===== src/rtl/coef_entry_ctrl.sv =====
// coef_entry_ctrl: keypad-driven BCD coefficient editor with sequential BCD<->binary SAVE/LOAD engines.
// Define COEF_ENTRY_WRAP_EN to make left/right navigation wrap around at the ends of the coefficient list.
module coef_entry_ctrl #(
   parameter int NUM_COEFS  = 5,
   parameter int NUM_DIGITS = 5,
   parameter int COEF_W     = 32,
   parameter int PAN_W      = 12,
   parameter int PAN_INIT   = 400,
   parameter int PAN_STEP   = 10
) (
   input  logic                          i_clk,
   input  logic                          i_rst_n,
   input  logic                          i_key_dig_v,
   input  logic [3:0]                    i_key_dig,
   input  logic                          i_key_del,
   input  logic                          i_key_sign,
   input  logic                          i_key_left,
   input  logic                          i_key_right,
   input  logic                          i_key_mode,
   output logic [4*NUM_DIGITS-1:0]       o_digits,
   output logic                          o_sign_neg,
   output logic [$clog2(NUM_COEFS)-1:0]  o_cur_idx,
   output logic [COEF_W*NUM_COEFS-1:0]   o_coefs,
   output logic                          o_graph_mode,
   output logic [PAN_W-1:0]              o_pan_x,
   output logic                          o_busy
);
   localparam int IW = $clog2(NUM_COEFS);
   localparam int DW = 4 * NUM_DIGITS;
   localparam int CW = $clog2(NUM_DIGITS + 1);
   localparam logic [IW-1:0] LAST = IW'(NUM_COEFS - 1);
   localparam logic [COEF_W-1:0] TEN = COEF_W'(10);

   typedef enum logic [1:0] {S_EDIT, S_SAVE, S_LOAD} state_t;

   state_t                    r_state;
   logic [DW-1:0]             r_digits;
   logic                      r_sign;
   logic [IW-1:0]             r_idx;
   logic [IW-1:0]             r_tgt;
   logic                      r_tog;
   logic signed [COEF_W-1:0]  r_coefs [NUM_COEFS];
   logic                      r_graph;
   logic [PAN_W-1:0]          r_pan;
   logic [COEF_W-1:0]         r_acc;
   logic [CW-1:0]             r_cnt;

   logic [3:0]                w_sdig;
   logic [3:0]                w_mdig;
   logic [COEF_W-1:0]         w_acc_nx;
   logic                      w_last;
   logic signed [COEF_W-1:0]  w_ld_coef;
   logic                      w_ld_neg;
   logic [COEF_W-1:0]         w_ld_mag;
   logic                      w_can_l;
   logic                      w_can_r;
   logic [IW-1:0]             w_tgt_l;
   logic [IW-1:0]             w_tgt_r;

   // SAVE walks digits MSD first; r_acc doubles as the LOAD magnitude register
   assign w_sdig    = r_digits[4*(NUM_DIGITS-1-int'(r_cnt)) +: 4];
   assign w_acc_nx  = r_acc * TEN + COEF_W'(w_sdig);
   assign w_mdig    = 4'(r_acc % TEN);
   assign w_last    = r_cnt == CW'(NUM_DIGITS - 1);
   assign w_ld_coef = r_coefs[r_tgt];
   assign w_ld_neg  = w_ld_coef[COEF_W-1];
   assign w_ld_mag  = w_ld_neg ? COEF_W'(-w_ld_coef) : COEF_W'(w_ld_coef);

`ifdef COEF_ENTRY_WRAP_EN
   assign w_can_l = 1'b1;
   assign w_can_r = 1'b1;
   assign w_tgt_l = (r_idx == '0) ? LAST : r_idx - IW'(1);
   assign w_tgt_r = (r_idx == LAST) ? '0 : r_idx + IW'(1);
`else
   assign w_can_l = r_idx != '0;
   assign w_can_r = r_idx != LAST;
   assign w_tgt_l = r_idx - IW'(1);
   assign w_tgt_r = r_idx + IW'(1);
`endif

   always_ff @(posedge i_clk or negedge i_rst_n) begin
      if (!i_rst_n) begin
         r_state  <= S_EDIT;
         r_digits <= '0;
         r_sign   <= 1'b0;
         r_idx    <= '0;
         r_tgt    <= '0;
         r_tog    <= 1'b0;
         r_graph  <= 1'b0;
         r_pan    <= PAN_W'(PAN_INIT);
         r_acc    <= '0;
         r_cnt    <= '0;
         for (int k = 0; k < NUM_COEFS; k++) r_coefs[k] <= '0;
      end else begin
         case (r_state)
            S_EDIT: begin
               r_acc <= '0;
               r_cnt <= '0;
               if (i_key_mode) begin
                  if (r_graph) r_graph <= 1'b0;
                  else begin
                     r_tog   <= 1'b1;
                     r_state <= S_SAVE;
                  end
               end else if (i_key_left) begin
                  if (r_graph) r_pan <= r_pan + PAN_W'(PAN_STEP);
                  else if (w_can_l) begin
                     r_tog   <= 1'b0;
                     r_tgt   <= w_tgt_l;
                     r_state <= S_SAVE;
                  end
               end else if (i_key_right) begin
                  if (r_graph) r_pan <= r_pan - PAN_W'(PAN_STEP);
                  else if (w_can_r) begin
                     r_tog   <= 1'b0;
                     r_tgt   <= w_tgt_r;
                     r_state <= S_SAVE;
                  end
               end else if (!r_graph) begin
                  if (i_key_sign) r_sign <= ~r_sign;
                  else if (i_key_del) r_digits <= r_digits >> 4;
                  else if (i_key_dig_v && i_key_dig <= 4'd9 && r_digits[DW-1 -: 4] == 4'd0)
                     r_digits <= (r_digits << 4) | DW'(i_key_dig);
               end
            end
            S_SAVE: begin
               r_acc <= w_acc_nx;
               r_cnt <= r_cnt + CW'(1);
               if (w_last) begin
                  r_coefs[r_idx] <= r_sign ? -w_acc_nx : w_acc_nx;
                  r_cnt          <= '0;
                  if (r_tog) begin
                     r_graph <= 1'b1;
                     r_state <= S_EDIT;
                  end else begin
                     r_idx   <= r_tgt;
                     r_acc   <= w_ld_mag;
                     r_sign  <= w_ld_neg;
                     r_state <= S_LOAD;
                  end
               end
            end
            S_LOAD: begin
               // shift in from the top so the first remainder lands at digit 0 after NUM_DIGITS steps
               r_digits <= (r_digits >> 4) | (DW'(w_mdig) << (DW - 4));
               r_acc    <= r_acc / TEN;
               r_cnt    <= r_cnt + CW'(1);
               if (w_last) r_state <= S_EDIT;
            end
            default: r_state <= S_EDIT;
         endcase
      end
   end

   for (genvar k = 0; k < NUM_COEFS; k++) begin : g_out
      assign o_coefs[k*COEF_W +: COEF_W] = r_coefs[k];
   end

   assign o_digits     = r_digits;
   assign o_sign_neg   = r_sign;
   assign o_cur_idx    = r_idx;
   assign o_graph_mode = r_graph;
   assign o_pan_x      = r_pan;
   assign o_busy       = r_state != S_EDIT;
endmodule


===== config.mk =====
export PLATFORM = asap7
export DESIGN_NAME = coef_entry_ctrl
export DESIGN_NICKNAME = d
export VERILOG_FILES = /design/src/rtl/coef_entry_ctrl.sv
export SDC_FILE = /design/constraint.sdc
export NUM_CORES = 1
export LEC_CHECK = 0
export ABC_AREA = 1
export BUFFER_PORTS_ARGS = -buffer_cell BUFx2_ASAP7_75t_R
export CAP_MARGIN = 5
export CORE_UTILIZATION = 37
export CORNER = WC
export DETAILED_ROUTE_END_ITERATION = 10
export PLACE_DENSITY = 0.57
export SLEW_MARGIN = 20
export SYNTH_ARGS = -nofsm -noshare
export SYNTH_HDL_FRONTEND = slang
export SYNTH_SLANG_ARGS = --single-unit

===== constraint.sdc =====
# times in ps, capacitances in fF
create_clock -name i_clk -period 2960 [get_ports i_clk]
set_clock_uncertainty 10 [all_clocks]
set_input_delay 148 -clock i_clk [delete_from_list [all_inputs] [get_ports i_clk]]
set_output_delay 148 -clock i_clk [all_outputs]
set_load 2 [all_outputs]

==> flow_summary_export.csv, run 1 <==
group,metric,value,unit
die,dieWidth,30.6,um
setup_path,r2r_start,"r_acc[31]",
synthesis,netlist_area,302,um^2
setup_path,crit_fanout,5,
route,drc,0,
setup_path,rr_worst_depth,82,
route,drt_wl_total,7.71,mm
setup_path,regToRegSetupSlack,-96,ps
setup_path,crit_path_top_delay_cell,"DFFASRHQNx1",
clocking,clockBufferDepth,3,
route,m2_length,2.96,mm
synthesis,synth_compound_area_share,28.6,%
timing,maxSlewViolCount,0,
synthesis,ys_async_sr_fraction,100,%
die,initial_utilization,37.3,%
route,drt-pass1-iter-count,4,
synthesis,synth-seq-area-share,29.8,%
finish,antenna_cells,0,
synthesis,synth_fa_ha_area_share,0.382,%
timing,fin_crit,3056,ps
route,antenna_left,0,
grt,grt_pass1_vias,21500,
setup_path,crit_path_end_kind,"flop",
setup_path,cp_slowest_stage_delay,113,ps
clocking,cts.sinks,237,
setup_path,critPathRequiredTime,3041,ps
setup_path,crit_path_start,"r_acc[31]",
timing,max_freq,0.327,GHz
route,dr_wl_m3,3.85,mm
synthesis,ys.flop_type,"DFFASRHQNx1",
route,wl_per_cell,2.34,um
place,place_worst_setup_slack,-128,ps
clocking,clock_latency,126,ps
setup_path,crit_family,"compound AO/OA/AOI/OAI gates",
grt,grt_max_degree,75,
timing,worst_pin_slew,240,ps
die,die-area,934,um^2
synthesis,synthTopCellsByArea,"DFFASRHQNx1, AO21x1, NOR2x1",
synthesis,synth_comb_area_leader,"compound AO/OA/AOI/OAI gates",
finish,area_growth,15.6,%
clocking,clockRootBuffer,"BUFx8",
job,maxCapViolCount,0,
synthesis,synth_xor_area_share,9.48,%
clocking,htreeDepth,1,
route,vias,23600,
timing,relSlewSlack,24.9,%
finish,final_layout_size_suffix_gt1_share,30.8,%
die,core,808,um^2
clocking,cts_hold_buf,0,
setup_path,rr_endpoint,"o_digits[19]",
finish,multiInputGateArea,183,um^2
timing,setup_viol,5,
timing,finalWorstSetupSlack,-96.2,ps
setup_path,crit_type,"flop to flop",
grt,grt.overflow.total,0,
clocking,tritoncts,"built",
synthesis,syn_avg_cell_area,0.122,um^2
route,vias_per_cell,7.17,
finish,layout.area.seq,89.8,um^2
setup_path,path_common_cell,"OAI21x1",
place,port_buffers,208,
status,status,"finished with violations",
die,die_h,30.6,um
finish,nets,3039,
place,post-dp-hpwl,5.89,mm
setup_path,critPathLaunchType,"flop",
setup_path,cp_num_buf_inv,8,
synthesis,synth.largest_area_cell,"DFFASRHQNx1",
synthesis,synth_simple_gate_area_share,22.0,%
finish,final.fill_count,4259,
synthesis,synth_warnings,1,
timing,rsz0062_at_grt,"true",
route,wl_m4,710,um
die,ios,210,
place,placed_cells,3223,
hold_path,worst_hold_path_type,"input pin to async pin",
synthesis,synth.top_cell.area_share,29.8,%
route,drt_iter0_drc,532,
grt,grt_pass1_wl,11.8,mm
synthesis,synth_cells,2472,
place,gp_congestion,0.584,
grt,grt_util_all_layers,9.74,%
setup_path,worstPathArrival,3137,ps
timing,period_share,103,%
synthesis,synth_cell_types,49,
timing,hold_viol,0,
status,violations,"setup timing",
synthesis,ys_ff_latch,237,
die,floorplan.rows,105,
clocking,clk_pin_slew,26,ps
finish,layoutNonFillerInstCount,3294,
clocking,cts_buffers,16,
## synth_stat cells, types with 31 or more instances
master	instances
AO21x1	390
INVx1	373
NOR2x1	310
DFFASRHQNx1	237
XOR2x2	144
NAND2x1	141
OAI21x1	97
BUFx2	96
AOI21x1	94
AND2x2	80
OA21x2	65
AND3x1	60
INVx2	37
AO32x1	32
AOI211x1	32
XNOR2x2	31
## flip-flops by register name (all words and copies together) (netlist names), 2 cells and up
name,count
o_coefs,160
r_acc,32
o_digits,20
o_pan_x,11
o_cur_idx,3
r_cnt,3
r_tgt,3
r_state,2
## cell families after synthesis
logic type               after synthesis
XOR/XNOR                             178
other                                  2
buffers and inverters                539
AND/OR/NAND/NOR                      698
flip-flops                           237
adder cells (fa/ha/maj)                6
AO/OA/AOI/OAI                        812
## routing by layer
layer	GRT usage, %	part of all wire, %
M7	0	0
M6	0	0
M5	1.28	2.4
M4	2.18	9.2
M3	20.6	50
M2	23.1	38
## cell type report
type / count / share of cell area [%]
multi-input combinational: 1694 / 52.5
tap: 263 / 2.20
tie: 238 / 2.98
timing repair buffer: 421 / 9.25
clock inverter: 5 / 0.138
inverter: 414 / 5.47
sequential: 237 / 25.8
clock buffer: 22 / 1.67
## placed cells by master (no fill, tap or decap), types with 15 or more instances in the layout
| cell | instances |
|---|---|
| AND2x2 | 80 |
| AND3x1 | 58 |
| AO21x1 | 389 |
| AO221x1 | 28 |
| AO32x1 | 32 |
| AOI211x1 | 32 |
| AOI21x1 | 94 |
| BUFx16f | 15 |
| BUFx2 | 363 |
| BUFx3 | 49 |
| DFFASRHQNx1 | 237 |
| INVx1 | 362 |
| INVx2 | 40 |
| NAND2x1 | 134 |
| NAND2x2 | 26 |
| NAND3x1 | 27 |
| NOR2x1 | 308 |
| OA211x2 | 28 |
| OA21x2 | 65 |
| OA22x2 | 26 |
| OAI21x1 | 97 |
| OR3x1 | 22 |
| TIEHIx1 | 237 |
| XNOR2x2 | 31 |
| XOR2x2 | 144 |
## through the flow
stage	area, um^2	hold slack (ps)	utilization [%]	setup TNS, ps
6_report	349	22.2	43.2	-420
2_1_floorplan	312	70.7	-	-9.13
5_1_grt	349	17.3	43.2	-1233
3_5_place_dp	338	73.7	41.8	-541
4_1_cts	347	27.7	42.9	-443
3_3_place_gp	338	72.9	41.8	-225
## worst max path at each step
stage	cells after the start	slack (ps)	to
detailed placement	84	-128	o_digits[17]
global placement	85	-59	o_digits[17]
CTS	85	-101	o_digits[19]
finish	82	-96	o_digits[19]
floorplan	78	-7	o_digits[19]
global route	83	-246	o_digits[19]
## worst reg2reg max path, delay by kind of cell, from the launching register on
family / cells / stage delay (ps)
AOI/OAI and AO/OA: 41 / 1437
and+or+nand+nor: 27 / 897
xor gates and xnor gates: 6 / 335
buffers and inverters: 8 / 231
DFF: 1 / 113
## timing repair
item	CTS	global route
setup buffers	23	21
pin swaps	38	65
gates resized for setup	25	8
endpoints found under the setup margin	5	6
Power of run 1 is not shown: default switching activity piles up to over one toggle a cycle in this logic, so the estimate is an artifact.
==> inputs of run 2 (changes only) <==
--- a/config.mk
+++ b/config.mk
@@ -8,10 +8,12 @@
 export ABC_AREA = 1
 export BUFFER_PORTS_ARGS = -buffer_cell BUFx2_ASAP7_75t_R
 export CAP_MARGIN = 5
-export CORE_UTILIZATION = 37
+export CORE_UTILIZATION = 55
 export CORNER = WC
 export DETAILED_ROUTE_END_ITERATION = 10
-export PLACE_DENSITY = 0.57
+export GPL_ROUTABILITY_DRIVEN = 0
+export PLACE_DENSITY = 0.78
+export SKIP_LAST_GASP = 1
 export SLEW_MARGIN = 20
 export SYNTH_ARGS = -nofsm -noshare
 export SYNTH_HDL_FRONTEND = slang
==> flow_summary_export.csv, run 2 (same netlist as run 1, synthesis figures left out) <==
group,metric,value,unit
die,core,543,um^2
clocking,clockBufferDepth,3,
route,drt-pass1-iter-count,4,
setup_path,crit_path_top_delay_cell,"DFFASRHQNx1",
timing,period_share,105,%
timing,finalWorstSetupSlack,-137,ps
job,maxCapViolCount,0,
die,dieWidth,25.4,um
setup_path,worstPathArrival,3173,ps
die,floorplan.rows,86,
route,wl_per_cell,2.25,um
clocking,htreeDepth,1,
setup_path,cp_slowest_stage_delay,94,ps
setup_path,crit_path_end_kind,"flop",
clocking,cts.sinks,237,
finish,final_cell_mix,"AO21x1, INVx1, BUFx2, NOR2x1",
status,status,"finished with violations",
setup_path,path_common_cell,"OAI21x1",
status,violations,"setup timing",
grt,grt_util_all_layers,13.1,%
route,vias,24000,
timing,max_freq,0.323,GHz
clocking,clock_latency,119,ps
timing,hold_viol,0,
setup_path,rr_endpoint,"r_acc[0]",
grt,grt.overflow.total,0,
timing,rsz0062_at_grt,"true",
timing,worst_pin_slew,251,ps
finish,layout_commonest_cell,"AO21x1",
setup_path,critPathRequiredTime,3036,ps
timing,setup_tns,-595,ps
route,drt_iter0_drc,473,
clocking,clk_pin_slew,24,ps
route,m2_length,2.22,mm
grt,grt_pass1_vias,22000,
place,place_worst_setup_slack,-133,ps
route,drc,0,
finish,largest_register_ffs,160,
route,drt_wl_total,7.19,mm
setup_path,rr_worst_depth,87,
clocking,cts_buffers,15,
finish,area_growth,14.6,%
timing,relSlewSlack,21.5,%
timing,setup_viol,5,
setup_path,regToRegSetupSlack,-137,ps
clocking,clockRootBuffer,"BUFx8",
hold_path,worst_hold_path_type,"input pin to async pin",
finish,final.fill_count,2778,
route,antenna_left,0,
grt,grt_pass1_wl,11.2,mm
clocking,cts_hold_buf,0,
finish,nets,3033,
grt,grt_max_degree,73,
setup_path,crit_type,"flop to flop",
timing,maxSlewViolCount,0,
die,initial_utilization,55.6,%
setup_path,critPathLaunchType,"flop",
finish,antenna_cells,0,
clocking,tritoncts,"built",
setup_path,crit_fanout,7,
route,vias_per_cell,7.51,
setup_path,r2r_start,"r_acc[29]",
route,wl_m4,951,um
place,post-dp-hpwl,5.51,mm
finish,final_layout_size_suffix_gt1_share,30.5,%
die,ios,210,
die,die_h,25.4,um
timing,fin_crit,3097,ps
finish,final_util,63.7,%
route,dr_wl_m3,3.87,mm
place,port_buffers,208,
die,die-area,646,um^2
[run 2: cell types whose count changed in the layout (fill, tap and decap cells not counted), sizes merged]
cell,before,now
BUF,443,436
CKINVDC,0,1
INV,419,418
[run 2: repair_timing]
action / CTS / global route
setup endpoints to repair: 5 / 7
setup buffers: 19 / 5
resized for setup: 18 / 2
pin swaps: 63 / 12
[run 2: worst max path at each step]
stage / start / to / slack (ps) / cells past startpoint
2_1_floorplan: r_acc[29] / o_digits[19] / -7 / 78
3_3_place_gp: r_acc[29] / o_digits[18] / -37 / 87
3_5_place_dp: r_acc[31] / o_digits[17] / -133 / 84
4_1_cts: r_acc[31] / o_digits[17] / -132 / 85
5_1_grt: r_acc[29] / o_digits[17] / -285 / 89
6_report: r_acc[29] / r_acc[0] / -137 / 87
[run 2: critical path, delay by kind of cell, from the launching register on]
family,cells,cell delay (ps)
compound gates,35,1155
xor+xnor,7,417
simple gates,31,969
flops,1,94
buf+inv,14,399
[run 2: cell type report]
cell class | count | area, um^2 | share of cell area (%)
Tap cell | 172 | 5.02 | 1.45
Timing Repair Buffer | 416 | 32.5 | 9.40
Clock buffer | 20 | 5.21 | 1.51
Multi-Input combinational cell | 1694 | 183 | 52.9
Inverter | 414 | 19.1 | 5.51
Clock inverter | 5 | 0.685 | 0.198
Sequential cell | 237 | 89.8 | 26.0
Tie cell | 238 | 10.4 | 3.01
[run 2: per-stage QoR]
stage          hold WS, ps  std cells  instance area [um^2]
6_report              37.5       3196                   346
5_1_grt               34.8       3196                   346
4_1_cts               39.1       3187                   345
3_5_place_dp          74.6       3143                   336
3_3_place_gp          73.2       3143                   336
2_1_floorplan         70.7       2708                   312
[run 2: metal layers]
layer  track usage (%)  share of wire, %  up-vias
M1                   -                 -     8890
M2                28.9                31    13100
M3                30.2                54     1830
M4                2.74                13      176
M5                1.41               2.1        2
M6                   0             0.042        0
M7                   0                 0        -
Power of run 2 is left out for the same reason.
==> inputs of run 3 (changes only) <==
--- a/config.mk
+++ b/config.mk
@@ -8,11 +8,11 @@
 export ABC_AREA = 1
 export BUFFER_PORTS_ARGS = -buffer_cell BUFx2_ASAP7_75t_R
 export CAP_MARGIN = 5
-export CORE_UTILIZATION = 55
+export CORE_UTILIZATION = 40
 export CORNER = WC
 export DETAILED_ROUTE_END_ITERATION = 10
 export GPL_ROUTABILITY_DRIVEN = 0
-export PLACE_DENSITY = 0.78
+export PLACE_DENSITY = 0.58
 export SKIP_LAST_GASP = 1
 export SLEW_MARGIN = 20
 export SYNTH_ARGS = -nofsm -noshare
==> flow_summary_export.csv, run 3 (same netlist as run 1, synthesis figures left out) <==
group,metric,value,unit
status,status,"finished with violations",
status,violations,"setup timing",
setup_path,crit_path_top_delay_cell,"DFFASRHQNx1",
clocking,clockBufferDepth,3,
route,drc,0,
finish,nets,3036,
timing,hold_viol,0,
clocking,tritoncts,"built",
hold_path,worst_hold_path_type,"input pin to async pin",
route,highest_layer,"M5",
clocking,cts_hold_buf,0,
timing,setup_tns,-475,ps
clocking,cts.sinks,237,
finish,antenna_cells,0,
finish,largest_register_ffs,160,
setup_path,critPathLaunchType,"flop",
timing,setup_viol,5,
grt,grt_pass1_wl,11.7,mm
timing,worst_pin_slew,233,ps
clocking,cts_buffers,16,
job,maxCapViolCount,0,
finish,area_growth,15.9,%
place,post-dp-hpwl,5.87,mm
finish,layout_commonest_cell,"AO21x1",
route,vias,23600,
route,m2_length,2.90,mm
die,die_h,29.5,um
timing,finalWorstSetupSlack,-108,ps
grt,grt_max_degree,77,
setup_path,regToRegSetupSlack,-108,ps
grt,grt_pass1_vias,21500,
place,port_buffers,208,
route,vias_per_cell,7.20,
timing,maxSlewViolCount,0,
setup_path,r2r_start,"r_acc[31]",
finish,final_layout_size_suffix_gt1_share,30.6,%
die,ios,210,
setup_path,path_common_cell,"OAI21x1",
die,floorplan.rows,101,
route,drt_iter0_drc,451,
setup_path,crit_fanout,5,
timing,period_share,104,%
setup_path,cp_slowest_stage_delay,110,ps
clocking,clockRootBuffer,"BUFx8",
setup_path,rr_endpoint,"o_digits[17]",
route,wl_m4,677,um
timing,rsz0062_at_grt,"true",
route,dr_wl_m3,3.94,mm
setup_path,critPathRequiredTime,3041,ps
timing,fin_crit,3068,ps
clocking,clk_pin_slew,22,ps
route,wl_per_cell,2.34,um
die,core,748,um^2
setup_path,crit_type,"flop to flop",
die,dieWidth,29.5,um
timing,max_freq,0.326,GHz
setup_path,crit_path_end_kind,"flop",
clocking,htreeDepth,1,
grt,grt.overflow.total,0,
route,drt-pass1-iter-count,4,
clocking,clock_latency,126,ps
timing,relSlewSlack,27.2,%
setup_path,worstPathArrival,3149,ps
grt,grt_util_all_layers,10.4,%
route,antenna_left,0,
finish,final_cell_mix,"AO21x1, INVx1, BUFx2, NOR2x1",
setup_path,rr_worst_depth,88,
die,die-area,868,um^2
die,initial_utilization,40.3,%
route,drt_wl_total,7.68,mm
[run 3: changes by cell type in the layout (fill, tap and decap cells not counted), moves of 2 or more]
cell | previous run | this run
BUFx2 | 350 | 360
BUFx3 | 47 | 38
BUFx10 | 4 | 6
BUFx16f | 12 | 14
BUFx5 | 3 | 1
[run 3: timing repair]
action	CTS	global route
setup buffers	15	17
endpoints found under the setup margin	5	6
pin swaps	34	33
resized for setup	18	7
endpoints found under the hold margin	0	0
gates cloned	0	0
[run 3: cell type report]
cell class                 instances  area (um^2)
multi-input combinational       1694          183
tap                              253         7.38
inverter                         414         19.1
clock buffer                      22         6.01
sequential                       237         89.8
timing repair buffer             418         32.7
fill                            4015          398
tie                              238         10.4
clock inverter                     6         1.28
[run 3: critical path: cells and delay by family (launching register included)]
kind / cells / cell delay (ps)
AOI/OAI and AO/OA: 35 / 1114
and+or+nand+nor: 34 / 1026
buffers and inverters: 12 / 381
xor gates and xnor gates: 7 / 377
DFF: 1 / 110
[run 3: metal layers]
metal,vias to the layer above,track usage (%)
M7,-,0
M1,8896,-
M5,0,1.18
M6,0,0
M2,13300,24.2
M4,163,2.10
M3,1283,22.8
[run 3: how the worst max path moves through the flow]
stage	cells past startpoint	slack [ps]	end	from
6_report	88	-108	o_digits[17]	r_acc[31]
4_1_cts	89	-116	o_digits[18]	r_acc[31]
2_1_floorplan	78	-7	o_digits[19]	r_acc[29]
3_3_place_gp	88	-55	o_digits[18]	r_acc[31]
5_1_grt	89	-277	o_digits[18]	r_acc[31]
3_5_place_dp	85	-133	o_digits[18]	r_acc[31]
[run 3: through the flow]
step / cell area [um^2] / instances / hold WS [ps] / worst slack (ps) / util [%]
final: 350 / 3282 / 36.7 / -108 / 46.7
after global routing: 350 / 3282 / 32.1 / -277 / 46.7
after CTS: 347 / 3259 / 36.5 / -116 / 46.4
after detailed placement: 338 / 3216 / 74.5 / -133 / 45.2
after global placement: 338 / 3216 / 72.9 / -54.8 / 45.2
after floorplan: 312 / 2708 / 70.7 / -6.68 / -
Power of run 3 is left out for the same reason.
